===== src/rtl/sync_fifo_v2.sv =====
// Synchronous FIFO with count-derived status flags, sticky errors,
// and selectable standard or first-word-fall-through read timing.
module sync_fifo_v2 #(
  parameter  int FIFO_DEPTH = 16,
  parameter  int DATA_WIDTH = 32,
  parameter  bit FWFT       = 1'b0,
  localparam int CNT_WIDTH  = $clog2(FIFO_DEPTH + 1)
) (
  input  logic                  i_clk,
  input  logic                  i_rst,
  input  logic                  i_flush,
  input  logic                  i_valid_s,
  input  logic [DATA_WIDTH-1:0] i_datain,
  output logic                  o_ready_s,
  input  logic                  i_ready_m,
  output logic                  o_valid_m,
  output logic [DATA_WIDTH-1:0] o_dataout,
  input  logic [CNT_WIDTH-1:0]  i_almostfull_lvl,
  input  logic [CNT_WIDTH-1:0]  i_almostempty_lvl,
  output logic                  o_full,
  output logic                  o_almostfull,
  output logic                  o_empty,
  output logic                  o_almostempty,
  output logic [CNT_WIDTH-1:0]  o_count,
  output logic                  o_overflow,
  output logic                  o_underflow
);

  localparam int PTR_W = $clog2(FIFO_DEPTH);
  localparam logic [PTR_W-1:0] PTR_LAST = PTR_W'(FIFO_DEPTH - 1);
  localparam logic [CNT_WIDTH-1:0] CNT_MAX = CNT_WIDTH'(FIFO_DEPTH);

  logic [DATA_WIDTH-1:0] mem_q [FIFO_DEPTH];

  logic [PTR_W-1:0]     wr_ptr_q, wr_ptr_d;
  logic [PTR_W-1:0]     rd_ptr_q, rd_ptr_d;
  logic [CNT_WIDTH-1:0] count_q, count_d;
  logic                 ovf_q, ovf_d;
  logic                 udf_q, udf_d;
  logic                 push, pop;

  assign o_full        = (count_q == CNT_MAX);
  assign o_empty       = (count_q == '0);
  assign o_almostfull  = (count_q >= i_almostfull_lvl);
  assign o_almostempty = (count_q <= i_almostempty_lvl);
  assign o_ready_s     = !o_full;
  assign o_valid_m     = !o_empty;
  assign o_count       = count_q;
  assign o_overflow    = ovf_q;
  assign o_underflow   = udf_q;

  assign push = i_valid_s && !o_full;
  assign pop  = i_ready_m && !o_empty;

  always_comb begin
    wr_ptr_d = wr_ptr_q;
    rd_ptr_d = rd_ptr_q;
    count_d  = count_q;
    ovf_d    = ovf_q | (i_valid_s & o_full);
    // a push landing on an empty FIFO makes the pop merely early
    udf_d    = udf_q | (i_ready_m & o_empty & !i_valid_s);
    if (push) begin
      wr_ptr_d = (wr_ptr_q == PTR_LAST) ? '0 : wr_ptr_q + 1'b1;
    end
    if (pop) begin
      rd_ptr_d = (rd_ptr_q == PTR_LAST) ? '0 : rd_ptr_q + 1'b1;
    end
    unique case ({push, pop})
      2'b10:   count_d = count_q + 1'b1;
      2'b01:   count_d = count_q - 1'b1;
      default: count_d = count_q;
    endcase
    if (i_flush) begin
      wr_ptr_d = '0;
      rd_ptr_d = '0;
      count_d  = '0;
      ovf_d    = 1'b0;
      udf_d    = 1'b0;
    end
  end

  always_ff @(posedge i_clk or posedge i_rst) begin
    if (i_rst) begin
      wr_ptr_q <= '0;
      rd_ptr_q <= '0;
      count_q  <= '0;
      ovf_q    <= 1'b0;
      udf_q    <= 1'b0;
    end else begin
      wr_ptr_q <= wr_ptr_d;
      rd_ptr_q <= rd_ptr_d;
      count_q  <= count_d;
      ovf_q    <= ovf_d;
      udf_q    <= udf_d;
    end
  end

  always_ff @(posedge i_clk) begin
    if (push && !i_flush) begin
      mem_q[wr_ptr_q] <= i_datain;
    end
  end

  if (FWFT) begin : g_fwft
    assign o_dataout = mem_q[rd_ptr_q];
  end else begin : g_std
    logic [DATA_WIDTH-1:0] dout_q;

    always_ff @(posedge i_clk or posedge i_rst) begin
      if (i_rst) begin
        dout_q <= '0;
      end else if (pop && !i_flush) begin
        dout_q <= mem_q[rd_ptr_q];
      end
    end

    assign o_dataout = dout_q;
  end

endmodule


===== config.mk =====
export PLATFORM = ihp-sg13g2
export DESIGN_NAME = sync_fifo_v2
export DESIGN_NICKNAME = d
export VERILOG_FILES = /design/src/rtl/sync_fifo_v2.sv
export SDC_FILE = /design/constraint.sdc
export NUM_CORES = 1
export LEC_CHECK = 0
export BUFFER_PORTS_ARGS = -buffer_cell sg13g2_buf_2
export CORE_ASPECT_RATIO = 1.5
export CORE_MARGIN = 18
export CORE_UTILIZATION = 50
export CTS_BUF_LIST = sg13g2_buf_16
export CTS_CLUSTER_SIZE = 7
export DETAILED_ROUTE_END_ITERATION = 8
export PLACE_DENSITY = 0.67
export SYNTH_ARGS = -nofsm -noshare
export SYNTH_HDL_FRONTEND = slang
export SYNTH_SLANG_ARGS = --single-unit
export TNS_END_PERCENT = 1

===== constraint.sdc =====
create_clock -name i_clk -period 3 [get_ports i_clk]
set_clock_uncertainty 0.15 [all_clocks]
set_input_delay 0.45 -clock i_clk [delete_from_list [all_inputs] [get_ports i_clk]]
set_output_delay 0.45 -clock i_clk [all_outputs]
set_load 0.05 [all_outputs]

### Word level (Yosys, flattened, before mapping)

Memory sizes are Yosys's and may differ from the RTL's. A register that Yosys moved wholly into a read port is not among the register bits.
Cells that the tools add are included.

| cells by class | value |
|---|---|
| add/sub/neg operators | 4 |
| order comparisons | 2 |
| equality and inequality tests | 5 |
| multiplexer cells | 12 |
| bitwise logic cells | 5 |
| reductions and logical operators | 12 |

Operators with widths:

| operator | count |
|---|---|
| $mux 4 | 6 |
| $pmux 5 s2 | 1 |
| $add 4x1->4 const B | 2 |
| $eq 4x4->1 const B | 2 |
| $add 5x1->5 const B | 1 |
| $eq 5x5->1 const B | 1 |
| $ge 5x5->1 | 1 |
| $le 5x5->1 | 1 |
| $logic_not 5->1 | 1 |
| $mux 5 | 1 |
| $sub 5x1->5 const B | 1 |
| $logic_and 1x1->1 | 4 |
| $logic_not 1->1 | 4 |
| $mux 1 | 4 |
| $reduce_bool 2->1 | 2 |
| $and 1x1->1 | 3 |
| $reduce_bool 3->1 | 1 |
| $eq 2x1->1 const B | 1 |
| $eq 2x2->1 const B | 1 |
| $or 1x1->1 | 2 |

| storage, ports and cells | value |
|---|---|
| register bits | 15 |
| RAM bits | 512 |
| input bits | 47 |
| output and inout port bits | 45 |
| memories | 1 |

Memory list:

| name | words | bits a word | read ports | clocked after memory_dff | write ports | RTL line | text |
|---|---|---|---|---|---|---|---|
| mem_q | 16 | 32 | 1 | 1 | 1 | 33 | `logic [DATA_WIDTH-1:0] mem_q [FIFO_DEPTH];` |

### Logic depth before layout (Yosys ltp)

Gate-level depths: netlist (run 1).

| depth | value |
|---|---|
| depth in word-level cells | 6 |
| mapped depth | 10 |

### Worst setup path after synthesis (run 1)

No wires, ideal clock.

| timing path | value |
|---|---|
| path type | reg2out |
| from | register count_q[1], in the netlist o_count[1] |
| to | output port o_valid_m |
| arrival | 1.433 ns |
| required time | 2.400 ns |
| path slack | 0.967 ns |
| cell stages (with the launch flop) | 6 |
| path buffers | 2 |
| cells stage by stage | dfrbpq_1 -> buf_16 -> or4_1 -> buf_8 -> nor2_1 -> inv_1 |

| on the way | value |
|---|---|
| longest elaborated chain between the ends | 2 |

Ends and longest elaborated chain:

| what | RTL line | text |
|---|---|---|
| start, declared | 37 | `logic [CNT_WIDTH-1:0] count_q, count_d;` |
| start signal, assigned | 92 | `count_q <= count_d;` |
| $logic_not 5->1 | 43 | `assign o_empty = (count_q == '0);` |
| via o_empty | 22 | `output logic o_empty,` |
| $logic_not 1->1 | 47 | `assign o_valid_m = !o_empty;` |
| end, declared | 16 | `output logic o_valid_m,` |

The timed path passes the listed nets, and every way through them passes these cells.

### Final worst setup path (run 1)

| timing path | value |
|---|---|
| from | register count_q[3], in the netlist o_count[3] |
| to | memory mem_q[9][7] |

| on the way | value |
|---|---|
| longest elaborated chain between the ends | 6 |

Ends and longest elaborated chain:

| what | RTL line | text |
|---|---|---|
| $eq 5x5->1 | 42 | `assign o_full = (count_q == CNT_MAX);` |
| $logic_not 1->1 | 52 | `assign push = i_valid_s && !o_full;` |
| $logic_and 1x1->1 | 52 |  |
| $logic_and 1x1->1 | 99 | `if (push && !i_flush) begin` |
| $mux 1 | 99 |  |
| $mux 1 (not written as such) | 100 | `mem_q[wr_ptr_q] <= i_datain;` |
| end, declared | 33 |  |

Every way passes these cells.

==> impl_metrics.yaml, run 1 <==
sta:
  setup_viol: 0
  period_minus_slack_ns: 2.23
  hold_viol: 0
  holdWs_ns: 0.139
  tightest_slew_ns: 0.551
  fmax_mhz: 449
  relSlewSlack_pct: 78.0
  fin_crit_sh_pct: 74.2
  drv_fanout: 1
  rsz0062_at_grt: "no"
  setup_tns_ns: 0
  final-max-slew-violation-count: 0
placed_design:
  finalWeightedCongestion: 0.467
  post-dp-hpwl_mm: 60.9
  port_buffers: 91
routing:
  wl_per_cell_um: 35.6
  drt_wl_total_mm: 82.4
  drt_iter0_markers: 602
  drcViolationCount: 0
  vias: 14250
  via_per_inst: 6.15
  dr.pass1.iters: 4
  ant_nets: 0
min_path:
  hold_class: "reg2reg"
  min_from: "o_underflow"
global_route:
  grt_antenna_before_repair: 0
  grt_overflow: 0
  grt_pass1_wl_mm: 125
  grt_max_degree: 17
  grt_usage_pct: 9.33
  first_global_vias: 15873
power:
  combPwrFrac_pct: 10.9
  peakVddDrop_mv: 3.82
  switching_share_pct: 17.5
  cellLeakagePower_uw: 2.72
  p_per_area_nw_per_um2: 373
  switching_power_uw: 3620
  clockPowerShare_pct: 33.7
  seqPwrFrac_pct: 55.4
  p_int_uw: 17000
clock_network:
  clockBufferDepth: 3
  ctsHoldBuffers: 0
  clkTransAtPathRegs_ns: 0.02
  clockRootBuffer: "buf_16"
  postCtsSetupRepairBufs: 0
  cts_resized: 0
  htree_levels: 4
  clock_latency_ns: 0.33
  cts_tree: "done"
  clock-sinks: 559
  cts_inserted_buffers: 97
flow_run:
  max-cap-violations: 0
setup_path:
  path_max_fanout: 8
  crit_start: "o_count[3]"
  worstPathRequired_ns: 3.06
  cp-end-kind: "flip-flop"
  crit_arrival_ns: 2.28
  worstReg2RegStart: "o_count[3]"
  path_class: "reg2reg"
  cp-start-kind: "flip-flop"
layout:
  drive_gt1_share_pct: 10.5
  final_util_pct: 59.9
  antennaDiodeCount: 0
  fillers: 4280
  area_delta_synth_final_pct: 18.5
  nets: 2365
logic_synthesis:
  ys_ff_latch: 559
  syn_avg_cell_area_um2: 29.6
  ys_warn_count: 1
  synth_area_um2: 46700
  syn_inst: 1579
  synth_flop_cell: "dfrbpq_1"
  synth_cell_type_count: 32
  seq_area_frac_synth_pct: 58.7
die:
  tap_cells: 0
  start_util_pct: 50.6
  dieArea_um2: 117000
  fp.dieH_um: 410
  io_pins: 92
  die_x_um: 285
  num_rows: 98
  core-area_um2: 92300
status:
  status: "finished with violations"
  violations: "max-fanout violations"
per-stage QoR:
step	setup slack, ns	total power (µW)	cells	area (µm²)
2_1_floorplan	0.967	13200	2090	50400
3_3_place_gp	0.602	13700	2219	50900
3_5_place_dp	0.612	13800	2219	50900
4_1_cts	0.750	20700	2317	55300
5_1_grt	0.568	21200	2317	55300
6_report	0.774	20700	2317	55300
registers in the layout, summed over array words and instances (netlist names):
signal / flops
o_count: 5
o_dataout: 32
rd_ptr_q: 4
mem_q: 512
wr_ptr_q: 4
o_underflow: 1
o_overflow: 1
routing by layer:
layer | share of wire, % | GRT usage [%] | wire, µm
Metal5 | 0 | 0 | 0
Metal4 | 0.98 | 0.0659 | 810
Metal3 | 42 | 14.4 | 34800
Metal2 | 57 | 23.8 | 46800
logic make-up after synthesis:
kind of cell / count (synthesis) / synth area share, %
mux: 704 / 34.2
compound gates: 20 / 0.455
flops: 559 / 58.7
xor+xnor: 10 / 0.311
other cells: 1 / 0.0156
buf+inv: 202 / 4.72
simple gates: 83 / 1.60
critical path, cell delays in order (launching register included):
cell and delay [ns]:
dfrbpq_1 0.25, or4_1 0.18, o21ai_1 0.24, nor4_2 0.25
nand2_1 0.50, buf_1 0.32, mux2_1 0.19
synthesized netlist by cell type, types with 2 or more instances:
cell type | instances | share of area [%]
nor4_2 | 2 | 0.093
xnor2_1 | 6 | 0.19
a221oi_1 | 5 | 0.16
buf_16 | 4 | 0.39
nand4_1 | 3 | 0.070
o21ai_1 | 6 | 0.12
nand2b_1 | 2 | 0.039
nor4_1 | 5 | 0.12
nand3_1 | 13 | 0.25
a21oi_1 | 8 | 0.16
buf_2 | 44 | 0.86
inv_1 | 13 | 0.15
buf_8 | 24 | 1.2
xor2_1 | 4 | 0.12
or2_1 | 2 | 0.039
nor2_1 | 26 | 0.40
nand2_1 | 12 | 0.19
mux4_1 | 160 | 13
buf_4 | 19 | 0.59
mux2_1 | 544 | 21
dfrbpq_1 | 559 | 59
nor3_1 | 5 | 0.097
nor2b_1 | 8 | 0.16
buf_1 | 97 | 1.5
layout make-up:
cell class                 count  area (µm²)  area share, %
inverter                      14        78.0          0.141
clock inverter                 1        5.44        0.00984
sequential                   559       27400           49.5
multi-input combinational    817       17100           30.9
timing repair buffer         317        2650           4.80
clock buffer                  97        4400           7.96
tie                          512        3720           6.72
layout by cell type (no fill, tap or decap), drive strengths merged, types with 2 or more instances in the layout:
cell type,instances
xor2,4
o21ai,6
xnor2,6
nor2,27
inv,15
a21oi,8
tiehi,512
nand3,13
mux2,544
nor4,7
mux4,160
nor3,6
nand2,12
nand4,3
buf,414
or2,2
dfrbpq,559
nor2b,8
nand2b,2
a221oi,5
final timing paths:
path	slack, ns	depth (start not counted)	endpoint
min in group asynchronous	0.40	2	o_dataout[19]
max in group asynchronous	1.70	4	o_dataout[0]
worst max-delay path	0.77	6	mem_q[9][7]
worst min-delay path	0.14	2	o_underflow
worst min register to register	0.14	2	o_underflow
worst max register to register	0.77	6	mem_q[9][7]
power by group through the flow:
stage	registers, µW	clock network, µW	logic [µW]
2_1_floorplan	11800	0	1420
3_3_place_gp	11500	0	2240
3_5_place_dp	11500	0	2250
4_1_cts	11500	7020	2270
5_1_grt	11500	7300	2420
6_report	11400	6960	2250
Note: power is estimated with default switching activity, not from simulation.
==> run 2, diff against run 1 <==
- ABC_AREA: not set -> 1
- PLACE_DENSITY: 0.67 -> 0.7
- clock period: 3 -> 2 ns (I/O delays scaled with it)
==> run 2 against run 1 <==
  * The flow still finishes with violations (max-fanout violations)
  * Synthesized cell count increased by 79%
  * Worst setup slack worse by 0.66 ns
  * Sequential share of layout area decreased by 1.9 points
  * Sequential power up 62%
  * Clock-buffer cell count is the same
  * Critical endpoint is now mem_q[1][22]
  * Core utilization about the same
  * First-iteration DRC count grew to 2.5 times the previous value
  * Combinational power grew to 2.5 times the previous value
  * Clock power rose by 51%
  * Area after synthesis up 4.1%
  * Critical path depth increased by 4
==> impl_metrics.yaml, run 2 <==
global_route:
  grt_pass1_wl_mm: 162
  first_global_vias: 22262
  grt_overflow: 0
  grt_max_degree: 17
  grt_usage_pct: 11.4
  grt_antenna_before_repair: 0
clock_network:
  clock-sinks: 559
  clockRootBuffer: "buf_16"
  clock_latency_ns: 0.33
  htree_levels: 4
  clkTransAtPathRegs_ns: 0.02
  clockBufferDepth: 3
  cts_inserted_buffers: 97
  cts_tree: "done"
setup_path:
  crit_arrival_ns: 1.92
  cpMaxStageDelayCell: "dlygate4sd3_1"
  crit_start: "i_valid_s"
  slowest_delay_ns: 0.35
  path_max_fanout: 8
  timing.critical_path.max_delay_family: "buffers and inverters"
  worstReg2RegStart: "o_count[1]"
  cp-start-kind: "primary input"
  path_class: "in2reg"
  worstPathCellList: "dlygate4sd3_1 -> buf_2 -> nand2_2 -> nor2_2 -> nand3_1 -> inv_2 -> nand2_1 -> buf_8 -> buf_1 -> o21ai_1"
  worstPathRequired_ns: 2.03
  cp-end-kind: "flip-flop"
  critPathBufInv: 5
routing:
  ant_nets: 0
  vias: 22784
  via_per_inst: 6.11
  dr.pass1.iters: 5
  drcViolationCount: 0
  drt_iter0_markers: 1530
  wl_per_cell_um: 28.9
  drt_wl_total_mm: 108
die:
  die_x_um: 291
  fp.dieH_um: 418
  tap_cells: 0
  dieArea_um2: 121000
  num_rows: 100
  io_pins: 92
  start_util_pct: 50.6
  core-area_um2: 96000
logic_synthesis:
  ys_warn_count: 1
  synth_cell_type_count: 29
  synth_top_area_share_pct: 56.4
  yosysMostFrequentCell: "nand2_1"
  synth_flop_cell: "dfrbpq_1"
  seq_area_frac_synth_pct: 56.4
  synth_top_cell_by_area: "dfrbpq_1"
  syn_inst: 2832
  ys_top_cells_by_area: "dfrbpq_1 56%, o21ai_1 11%, nand2_1 8.7%"
  yosys-top-cells-count: "583 x nand2_1, 564 x o21ai_1, 559 x dfrbpq_1"
  syn_avg_cell_area_um2: 17.2
  synth_area_um2: 48600
  ys_ff_latch: 559
sta:
  fin_crit_sh_pct: 94.4
  tightest_slew_ns: 0.380
  holdWs_ns: 0.0532
  fmax_mhz: 530
  drv_fanout: 1
  period_minus_slack_ns: 1.89
  setup_viol: 0
  relSlewSlack_pct: 84.8
  final-max-slew-violation-count: 0
  rsz0062_at_grt: "yes"
  hold_viol: 0
placed_design:
  place_inst: 3622
  finalWeightedCongestion: 0.481
  port_buffers: 91
  post-dp-hpwl_mm: 82.7
status:
  status: "finished with violations"
  violations: "max-fanout violations"
flow_run:
  max-cap-violations: 0
layout:
  final_util_pct: 59.9
  area_delta_synth_final_pct: 18.4
  drive_gt1_share_pct: 9.42
  largest_register_ffs: 512
  final_cells: 3726
  antennaDiodeCount: 0
  layout_commonest_cell: "nand2_1"
  final_cell_mix: "583 x nand2_1, 564 x o21ai_1, 559 x dfrbpq_1, 512 x tiehi, 357 x buf_1"
  regMostFlops: "mem_q"
  nets: 3774
min_path:
  hold_class: "in2reg"
  min_from: "i_datain[25]"
power:
  peakVddDrop_mv: 30.8
  power_uw: 34600
  p_per_area_nw_per_um2: 602
  cellLeakagePower_uw: 2.74
## run 2: routing by layer
layer	wire length, µm	track usage (%)	vias up	part of all wire [%]
Metal1	-	-	11308	-
Metal2	59100	30.8	10624	55
Metal3	42600	16.2	847	40
Metal4	5860	0.164	5	5.4
Metal5	37	0	-	0.034
## run 2: final timing paths
kind / cells past startpoint / slack [ns] / end
max: 10 / 0.11 / mem_q[1][22]
min: 3 / 0.05 / mem_q[8][25]
max reg2reg: 10 / 0.13 / mem_q[1][22]
min reg2reg: 2 / 0.13 / mem_q[13][6]
max in group asynchronous: 4 / 0.84 / o_dataout[24]
min in group asynchronous: 2 / 0.36 / o_dataout[25]
## run 2: through the flow
step	cell area (µm²)	setup WS [ns]	TNS [ns]
after global routing	57500	-0.0122	-0.0282
after CTS	57500	0.0825	0
final	57500	0.112	0
after global placement	53000	0.200	0
after detailed placement	53000	0.0959	0
after floorplan	52300	0.262	0
## run 2: power by group
part / internal [µW] / switching (µW)
registers: 17800 / 703
clock network: 7040 / 3450
logic: 2030 / 3660
## run 2: logic make-up (layout without fill, tap and decap cells)
family,Yosys count,after routing,synth area share (%)
DFF,559,559,56.4
xor gates and xnor gates,2,2,0.0598
AOI/OAI and AO/OA,799,799,16.0
and+or+nand+nor,1142,1142,19.1
other,1,512,0.0149
buffers and inverters,329,712,8.44
## run 2: final cells by class
type	instances	area, µm²
timing repair buffer	540	4510
inverter	74	423
fill	5017	38500
multi-input combinational	1943	17100
clock inverter	1	5.44
clock buffer	97	4400
tie	512	3720
sequential	559	27400
## run 2: timing repair
item,CTS,global route
setup buffers,0,0
endpoints found under the setup margin,0,6
gates resized for setup,0,2
endpoints found under the hold margin,7,0
hold buffers,6,0
## run 2: tightest hold or removal path, delay by kind of cell
| family | cells | cell delay (ns) |
|---|---|---|
| compound gates | 1 | 0.06 |
| buf+inv | 2 | 0.12 |
==> run 3, diff against run 2 <==
- CORE_UTILIZATION: 50 -> 45
- PLACE_DENSITY: 0.7 -> 0.64
==> run 3 against run 2 <==
  * Cell area grew 0.39%
  * The flow still finishes with violations (max-fanout violations)
  * Global-route usage shrank 1.0 points
  * Clock power is essentially flat
  * Critical path type unchanged
==> impl_metrics.yaml, run 3 (same netlist as run 2, synthesis figures left out) <==
status:
  status: "finished with violations"
  violations: "max-fanout violations"
clock_network:
  cts_inserted_buffers: 97
  clock_latency_ns: 0.33
  cts_tree: "done"
  clock-sinks: 559
  clockBufferDepth: 3
  htree_levels: 4
  clockRootBuffer: "buf_16"
  clkTransAtPathRegs_ns: 0.02
global_route:
  first_global_vias: 22221
  grt_overflow: 0
  grt_antenna_before_repair: 0
  grt_max_degree: 17
  grt_pass1_wl_mm: 162
  grt_usage_pct: 10.4
setup_path:
  worstRegToRegCells: 11
  crit_arrival_ns: 1.93
  cp-start-kind: "primary input"
  path_class: "in2reg"
  worstPathRequired_ns: 2.04
  cp-end-kind: "flip-flop"
  path_max_fanout: 8
routing:
  via_per_inst: 6.00
  drcViolationCount: 0
  wl_metal2_mm: 59.6
  vias: 22280
  dr.pass1.iters: 5
  ant_nets: 0
  wl_metal3_mm: 42.6
  drt_iter0_markers: 1400
  drt_wl_total_mm: 107
  dr_wl_metal4_mm: 5.10
  wl_per_cell_um: 28.9
placed_design:
  place_area_um2: 53100
  post-dp-hpwl_mm: 82.4
  finalWeightedCongestion: 0.486
  port_buffers: 91
power:
  power_uw: 34600
  p_per_area_nw_per_um2: 599
  cellLeakagePower_uw: 3.42
  peakVddDrop_mv: 18.0
sta:
  period_minus_slack_ns: 1.89
  tightest_slew_ns: 0.381
  fmax_mhz: 530
  holdWs_ns: 0.0670
  setup_viol: 0
  final-max-slew-violation-count: 0
  rsz0062_at_grt: "yes"
  relSlewSlack_pct: 84.8
  setup_tns_ns: 0
  fin_crit_sh_pct: 94.3
  hold_viol: 0
  drv_fanout: 1
layout:
  final_cell_mix: "581 x nand2_1, 564 x o21ai_1, 559 x dfrbpq_1, 512 x tiehi, 307 x buf_1"
  fillers: 5993
  regArea_um2: 27400
  regMostFlops: "mem_q"
  largest_register_ffs: 512
  layout_commonest_cell: "nand2_1"
  antennaDiodeCount: 0
  fin_area_um2: 57800
  final_util_pct: 53.8
  nets: 3762
  area_delta_synth_final_pct: 18.9
  drive_gt1_share_pct: 10.4
  multi_input_area_um2: 17100
die:
  die_x_um: 304
  io_pins: 92
  tap_cells: 0
  fp.dieH_um: 438
  dieArea_um2: 133000
  num_rows: 106
  start_util_pct: 45.3
  core-area_um2: 107000
min_path:
  hold_class: "in2reg"
  min_path_cells: 3
flow_run:
  max-cap-violations: 0
## run 3: layout make-up
type                            count  area share [%]
Sequential cell                   559            47.4
Clock buffer                       97            7.62
Clock inverter                      1         0.00942
Tie cell                          512            6.43
Timing Repair Buffer              528            8.20
Inverter                           74           0.732
Multi-Input combinational cell   1943            29.6
## run 3: worst paths after layout
| kind | to | slack (ns) | start |
|---|---|---|---|
| worst max-delay path | mem_q[8][9] | 0.11 | i_valid_s |
| worst min-delay path | mem_q[9][24] | 0.07 | i_datain[24] |
| worst max register to register | mem_q[8][9] | 0.13 | o_count[0] |
| worst min register to register | mem_q[5][26] | 0.13 | mem_q[5][26] |
| max in group asynchronous | rd_ptr_q[0] | 0.99 | i_rst |
| min in group asynchronous | o_dataout[4] | 0.37 | i_rst |
## run 3: repair_timing
| item | 4_1_cts | 5_1_grt |
|---|---|---|
| resized for setup | 0 | 3 |
| endpoints found under the hold margin | 12 | 0 |
| setup buffers | 0 | 2 |
| setup endpoints to repair | 0 | 23 |
| hold buffers | 10 | 0 |
## run 3: metal layers
layer	global-route usage, %	up-vias	share of wire (%)
Metal5	0	-	0.011
Metal2	27.7	10374	56
Metal3	14.8	663	40
Metal4	0.473	2	4.8
Metal1	-	11241	-
## run 3: stage by stage
step	setup slack [ns]	instances
3_3_place_gp	0.145	3604
5_1_grt	-0.0256	3714
4_1_cts	0.0807	3712
2_1_floorplan	0.262	3343
3_5_place_dp	0.0989	3604
6_report	0.113	3714
## run 3: power by group
group,total [µW],switching (µW),internal [µW]
clock,10500,3460,7040
sequential,18500,711,17800
combinational,5660,3610,2050
total,34600,7780,26800
## run 3: worst max-delay path: stages
cell and delay, ns:
dlygate4sd3_1 0.36, buf_2 0.09, nand2_2 0.07, nor2_2 0.14
inv_4 0.06, nor3_2 0.14, nand2_1 0.19, buf_2 0.21
buf_1 0.12, buf_2 0.14, o21ai_1 0.11
